**config.mk**
```make
export PLATFORM = ihp-sg13g2
export DESIGN_NAME = uart_tx_ctrl
export DESIGN_NICKNAME = d
export VERILOG_FILES = /design/src/rtl/uart_pkg.sv /design/src/rtl/uart_tx_fifo.sv /design/src/rtl/uart_tx_ctrl.sv
export SDC_FILE = /design/constraint.sdc
export NUM_CORES = 1
export LEC_CHECK = 0
export ABC_AREA = 1
export ABC_CLOCK_PERIOD_IN_PS = 2100
export BUFFER_PORTS_ARGS = -buffer_cell sg13g2_buf_1
export CAP_MARGIN = 5
export CORE_MARGIN = 24
export CORE_UTILIZATION = 41
export DETAILED_ROUTE_END_ITERATION = 12
export MAX_ROUTING_LAYER = Metal4
export PLACE_DENSITY = 0.59
export SYNTH_ARGS = -nofsm -noshare
export SYNTH_HDL_FRONTEND = slang
export SYNTH_SLANG_ARGS = --single-unit
```
**constraint.sdc**
```tcl
create_clock -name clk -period 2.1 [get_ports clk]
set_clock_uncertainty 0.1 [all_clocks]
set_input_delay 0.21 -clock clk [delete_from_list [all_inputs] [get_ports clk]]
set_output_delay 0.21 -clock clk [all_outputs]
set_load 0.01 [all_outputs]
```
**src/rtl/uart_pkg.sv**
```systemverilog
// rtl/uart_pkg.sv - shared types and helpers for the UART transmitter
package uart_pkg;

    localparam int UART_DATA_BITS = 8;

    typedef enum logic [2:0] {
        IDLE,
        START,
        DATA,
        PARITY,
        STOP
    } tx_state_t;

    function automatic int clks_per_bit(input int clk_hz, input int baud);
        return clk_hz / baud;
    endfunction

endpackage

```
**src/rtl/uart_tx_fifo.sv**
```systemverilog
// rtl/uart_tx_fifo.sv - byte FIFO between the CPU handshake and the serializer
module uart_tx_fifo #(
    parameter int DEPTH = 4
) (
    input  logic                     clk,
    input  logic                     rst_n,
    input  logic                     push,
    input  logic                     pop,
    input  logic [7:0]               wdata,
    output logic [7:0]               rdata,
    output logic [$clog2(DEPTH):0]   count,
    output logic                     full,
    output logic                     empty
);

    localparam int AW = $clog2(DEPTH);

    logic [7:0]    mem [DEPTH];
    logic [AW-1:0] wr_ptr;
    logic [AW-1:0] rd_ptr;

    // DEPTH is a power of two, so pointers wrap by natural overflow.
    always_ff @(posedge clk or negedge rst_n) begin
        if (!rst_n) begin
            wr_ptr <= '0;
            rd_ptr <= '0;
            count  <= '0;
        end else begin
            if (push) begin
                wr_ptr <= wr_ptr + 1'b1;
            end
            if (pop) begin
                rd_ptr <= rd_ptr + 1'b1;
            end
            case ({push, pop})
                2'b10:   count <= count + 1'b1;
                2'b01:   count <= count - 1'b1;
                default: count <= count;
            endcase
        end
    end

    always_ff @(posedge clk) begin
        if (push) begin
            mem[wr_ptr] <= wdata;
        end
    end

    assign rdata = mem[rd_ptr];
    assign full  = (count == (AW + 1)'(DEPTH));
    assign empty = (count == '0);

endmodule

```
**src/rtl/uart_tx_ctrl.sv**
```systemverilog
// rtl/uart_tx_ctrl.sv - buffered 8N1/8N2 UART transmitter; parity frame via UART_TX_PARITY_EN
module uart_tx_ctrl
    import uart_pkg::*;
#(
    parameter int CLK_HZ     = 100_000_000,
    parameter int BAUD       = 9600,
    parameter int FIFO_DEPTH = 4,
    parameter int STOP_BITS  = 1,
    parameter int PARITY_ODD = 0
) (
    input  logic                          clk,
    input  logic                          rst_n,
    input  logic                          tx_valid,
    input  logic [7:0]                    tx_data,
    output logic                          tx_ready,
    output logic                          uart_tx,
    output logic                          tx_busy,
    output logic [$clog2(FIFO_DEPTH):0]   fifo_cnt
);

    localparam int CPB = clks_per_bit(CLK_HZ, BAUD);
    localparam int BW  = (CPB > 1) ? $clog2(CPB) : 1;
    localparam logic [BW-1:0] BAUD_LAST = BW'(CPB - 1);
    localparam logic [2:0]    DATA_LAST = 3'(UART_DATA_BITS - 1);
    localparam logic [2:0]    STOP_LAST = 3'(STOP_BITS - 1);

    generate
        if (CPB < 2) begin : g_bad_baud
            $error("uart_tx_ctrl: CLK_HZ/BAUD must be at least 2");
        end
        if ((FIFO_DEPTH < 2) || ((FIFO_DEPTH & (FIFO_DEPTH - 1)) != 0)) begin : g_bad_depth
            $error("uart_tx_ctrl: FIFO_DEPTH must be a power of two >= 2");
        end
        if ((STOP_BITS != 1) && (STOP_BITS != 2)) begin : g_bad_stop
            $error("uart_tx_ctrl: STOP_BITS must be 1 or 2");
        end
        if ((PARITY_ODD != 0) && (PARITY_ODD != 1)) begin : g_bad_parity
            $error("uart_tx_ctrl: PARITY_ODD must be 0 or 1");
        end
    endgenerate

    tx_state_t   state;
    logic [BW-1:0] baud_cnt;
    logic [2:0]  bit_idx;
    logic [7:0]  shift;
`ifdef UART_TX_PARITY_EN
    logic        parity_bit;
`endif

    logic        push;
    logic        pop;
    logic        baud_wrap;
    logic        fifo_full;
    logic        fifo_empty;
    logic [7:0]  fifo_rdata;

    assign tx_ready  = ~fifo_full;
    assign push      = tx_valid & tx_ready;
    assign baud_wrap = (baud_cnt == BAUD_LAST);
    // The last stop cycle may reload directly so consecutive frames abut.
    assign pop       = ~fifo_empty &
                       ((state == IDLE) ||
                        ((state == STOP) && baud_wrap && (bit_idx == STOP_LAST)));
    assign tx_busy   = (state != IDLE) | ~fifo_empty;

    uart_tx_fifo #(
        .DEPTH (FIFO_DEPTH)
    ) u_fifo (
        .clk   (clk),
        .rst_n (rst_n),
        .push  (push),
        .pop   (pop),
        .wdata (tx_data),
        .rdata (fifo_rdata),
        .count (fifo_cnt),
        .full  (fifo_full),
        .empty (fifo_empty)
    );

    always_ff @(posedge clk or negedge rst_n) begin
        if (!rst_n) begin
            state    <= IDLE;
            baud_cnt <= '0;
            bit_idx  <= '0;
            shift    <= '0;
            uart_tx  <= 1'b1;
`ifdef UART_TX_PARITY_EN
            parity_bit <= 1'b0;
`endif
        end else if (pop) begin
            state    <= START;
            baud_cnt <= '0;
            bit_idx  <= '0;
            shift    <= fifo_rdata;
            uart_tx  <= 1'b0;
`ifdef UART_TX_PARITY_EN
            parity_bit <= (^fifo_rdata) ^ 1'(PARITY_ODD);
`endif
        end else begin
            case (state)
                IDLE: begin
                    uart_tx <= 1'b1;
                end
                START: begin
                    if (baud_wrap) begin
                        baud_cnt <= '0;
                        state    <= DATA;
                        uart_tx  <= shift[0];
                    end else begin
                        baud_cnt <= baud_cnt + 1'b1;
                    end
                end
                DATA: begin
                    if (baud_wrap) begin
                        baud_cnt <= '0;
                        if (bit_idx == DATA_LAST) begin
                            bit_idx <= '0;
`ifdef UART_TX_PARITY_EN
                            state   <= PARITY;
                            uart_tx <= parity_bit;
`else
                            state   <= STOP;
                            uart_tx <= 1'b1;
`endif
                        end else begin
                            bit_idx <= bit_idx + 1'b1;
                            shift   <= shift >> 1;
                            uart_tx <= shift[1];
                        end
                    end else begin
                        baud_cnt <= baud_cnt + 1'b1;
                    end
                end
`ifdef UART_TX_PARITY_EN
                PARITY: begin
                    if (baud_wrap) begin
                        baud_cnt <= '0;
                        state    <= STOP;
                        uart_tx  <= 1'b1;
                    end else begin
                        baud_cnt <= baud_cnt + 1'b1;
                    end
                end
`endif
                STOP: begin
                    uart_tx <= 1'b1;
                    if (baud_wrap) begin
                        baud_cnt <= '0;
                        if (bit_idx == STOP_LAST) begin
                            bit_idx <= '0;
                            state   <= IDLE;
                        end else begin
                            bit_idx <= bit_idx + 1'b1;
                        end
                    end else begin
                        baud_cnt <= baud_cnt + 1'b1;
                    end
                end
                default: begin
                    state   <= IDLE;
                    uart_tx <= 1'b1;
                end
            endcase
        end
    end

endmodule

```
==> impl_metrics.ini <==
[die]
initial_core_util = 0.4277
core_area_sq_um = 14290
fp.dieH_microns = 170.1
taps = 0
pin_count = 17
die_x_microns = 170.1
placementRows = 31
die-area_sq_um = 28930

[grt]
grt_pass1_wl_microns = 16010
grt_max_degree = 17
antenna_found_initial = 0
grt.total_usage = 0.06639
grt_pass1_vias = 2749
grt_overflow = 0

[sta]
relSlewSlack = 0.8775
fin_setup_tns_ps = 0
rsz0062_at_grt = no
timing.hold.ws_ps = 14.44
post-route-period-util = 0.7637
setup_viol = 0
finalMaxSlewViolations = 0
min_period_ps = 1604
tightest_slew_ps = 307.2
clock.fmax_mhz = 623.6
drv_fanout = 1
hold_viol_final = 0

[drt]
ant_nets = 0
drtIter0Drc = 157
drt_wl_total_microns = 9300
dr.pass1.iters = 4
num_vias = 2688
drc_errors = 0
wire_per_inst_microns = 18.53
via_per_inst = 5.355

[setup_path]
cp.depth = 9
reg2regPathDepth = 9
r2r_start = baud_cnt[0]
endpoint_kind = flop
r2r_setup_slack_ps = 500
cp.required_ps = 2200
start_kind = flop
worstPathArrival_ps = 1700
max_stage_delay_ps = 220
crit_chain = nand3_1, nor2_2, nand3_1, nand2_1, nand2_2, inv_1, buf_1, o21ai_1, o21ai_1
r2r_end = shift[5]
crit_buf_inv = 2
path_class = flop to flop
path_delay_family = simple AND/OR/NAND/NOR gates
worst-path-max-fanout = 8
cp_slowest_cell = dfrbpq_1

[synth]
synth_area_per_cell_sq_um = 14.90
ys_ff_latch = 68
syn_inst = 410
yosysWarnings = 1
ys_types = 23
yosysSeqAreaShare = 0.5451
synth_area_sq_um = 6111

[min_path]
holdPathStages = 3
min_from = tx_data[4]
hold_path.class = input pin to flop
hold_end = u_fifo.mem[0][4]

[power_and_ir_drop]
cellPowerDensity_nw_per_um2 = 529.6
p_leak_nw = 482.1
vdd_ir_drop_max_uv = 6232

[cells_and_area]
drive_gt1_frac = 0.03984
area_growth_pct = 15.23
diodes = 0
fillCellCount = 849
num-nets-final = 503

[clock_network]
cts_made_buffers = 17
cts.clk_slew.worst_paths_ps = 30
cts_tree = done
clock-root-buffer = buf_4
h-tree-depth = 4
clockBufferDepth = 2
numClockSinks = 68
clk_latency_ps = 330
post_cts_resized = 0

[placed_design]
portBuffers = 16
dpl.hpwl_microns = 6996
globalplace.congestion = 0.5565

[status]
status = complete, but fails checks
violations = fanout limit

[run]
maxCapViolCount = 0
## repair_timing
action,CTS,global route
hold buffers,3,1
setup buffers,0,0
endpoints found under the setup margin,0,0
endpoints found under the hold margin,6,2
## where the power goes
group | total, W | internal (W) | switching (W)
Sequential | 0.00230 | 0.00219 | 0.000106
Clock | 0.000961 | 0.000590 | 0.000370
Combinational | 0.000471 | 0.000188 | 0.000283
## flip-flops by register name, indices dropped and copies added, names as in the netlist
signal and cells:
baud_cnt 14, u_fifo.mem 32, uart_tx 1, u_fifo.rd_ptr 2
shift 8, u_fifo.wr_ptr 2, bit_idx 3, u_fifo.count 3
state 3
## per-stage QoR
step	area [sq um]	setup WS, ps	std cells	util	power (W)
5_1_grt	7042	279.6	502	0.4929	0.003927
4_1_cts	7025	487.8	501	0.4917	0.003767
2_1_floorplan	6336	856.2	441	-	0.002643
6_report	7042	496.3	502	0.4929	0.003729
3_3_place_gp	6519	528.2	469	0.4563	0.002777
3_5_place_dp	6519	505.9	469	0.4563	0.002789
## synth_stat cells
master,count,area share
nor2_1,24,0.029
tiehi,1,0.0012
nand2b_2,1,0.0024
nor3_1,6,0.0089
nand2_1,74,0.088
xnor2_1,8,0.019
buf_2,7,0.010
nor2_2,1,0.0018
and2_1,1,0.0015
nand2_2,1,0.0018
nand3b_1,1,0.0021
nand4_1,3,0.0053
o21ai_1,80,0.12
nand2b_1,6,0.0089
dfrbpq_1,68,0.55
and3_1,3,0.0062
nor2b_1,3,0.0045
a21oi_1,32,0.048
buf_4,1,0.0024
a221oi_1,3,0.0071
nand3_1,16,0.024
buf_1,9,0.011
inv_1,61,0.054
## layout by cell type (no fill, tap or decap)
master / instances
buf_8: 16
tiehi: 32
a21oi_1: 32
dlygate4sd3_1: 4
nor3_1: 6
nand2b_2: 1
nor2_2: 1
nor2_1: 24
and3_1: 3
a221oi_1: 3
nand3_1: 16
nand3b_1: 1
o21ai_1: 80
buf_4: 1
xnor2_1: 8
nor2b_1: 3
inv_1: 73
nand2_2: 1
buf_1: 45
nand2_1: 74
dfrbpq_1: 68
and2_1: 1
nand4_1: 3
nand2b_1: 6
## worst max-delay path by stage
stage | startpoint | to
2_1_floorplan | state[1] | shift[5]
3_3_place_gp | state[1] | baud_cnt[13]
6_report | baud_cnt[0] | shift[5]
5_1_grt | baud_cnt[0] | shift[5]
4_1_cts | baud_cnt[0] | shift[5]
3_5_place_dp | baud_cnt[0] | shift[7]
## per-layer routing
layer / routed length, microns / track usage / vias to the layer above / share of wire
Metal5: 0 / - / - / 0
Metal4: 102 / 0 / 0 / 0.011
Metal3: 3912 / 0.07396 / 23 / 0.42
Metal2: 5285 / 0.1231 / 1135 / 0.57
Metal1: - / - / 1530 / -
## worst register-to-register path, stage delays in order (launching register included)
cell and delay [ps]:
dfrbpq_1 220, nand3_1 180, nor2_2 170, nand3_1 110, nand2_1 80, nand2_2 120
inv_1 200, buf_1 180, o21ai_1 70, o21ai_1 50
## cells by family after synthesis
group | after synthesis | synth area share
buf+inv | 78 | 0.07779
compound gates | 115 | 0.1734
flops | 68 | 0.5451
other cells | 1 | 0.001188
simple gates | 140 | 0.1835
xor+xnor | 8 | 0.01900
## layout make-up
| class | instances | area [sq um] | share of cell area |
|---|---|---|---|
| flip-flops and latches | 68 | 3331 | 0.4731 |
| multi-input cells | 263 | 2297 | 0.3262 |
| clock buffers | 17 | 391.9 | 0.05566 |
| repair buffers | 49 | 391.9 | 0.05566 |
| inverters | 61 | 332.0 | 0.04715 |
| tie cells | 32 | 232.2 | 0.03298 |
| clock inverters | 12 | 65.32 | 0.009276 |
No activity file was read; power rests on OpenSTA's default activity.
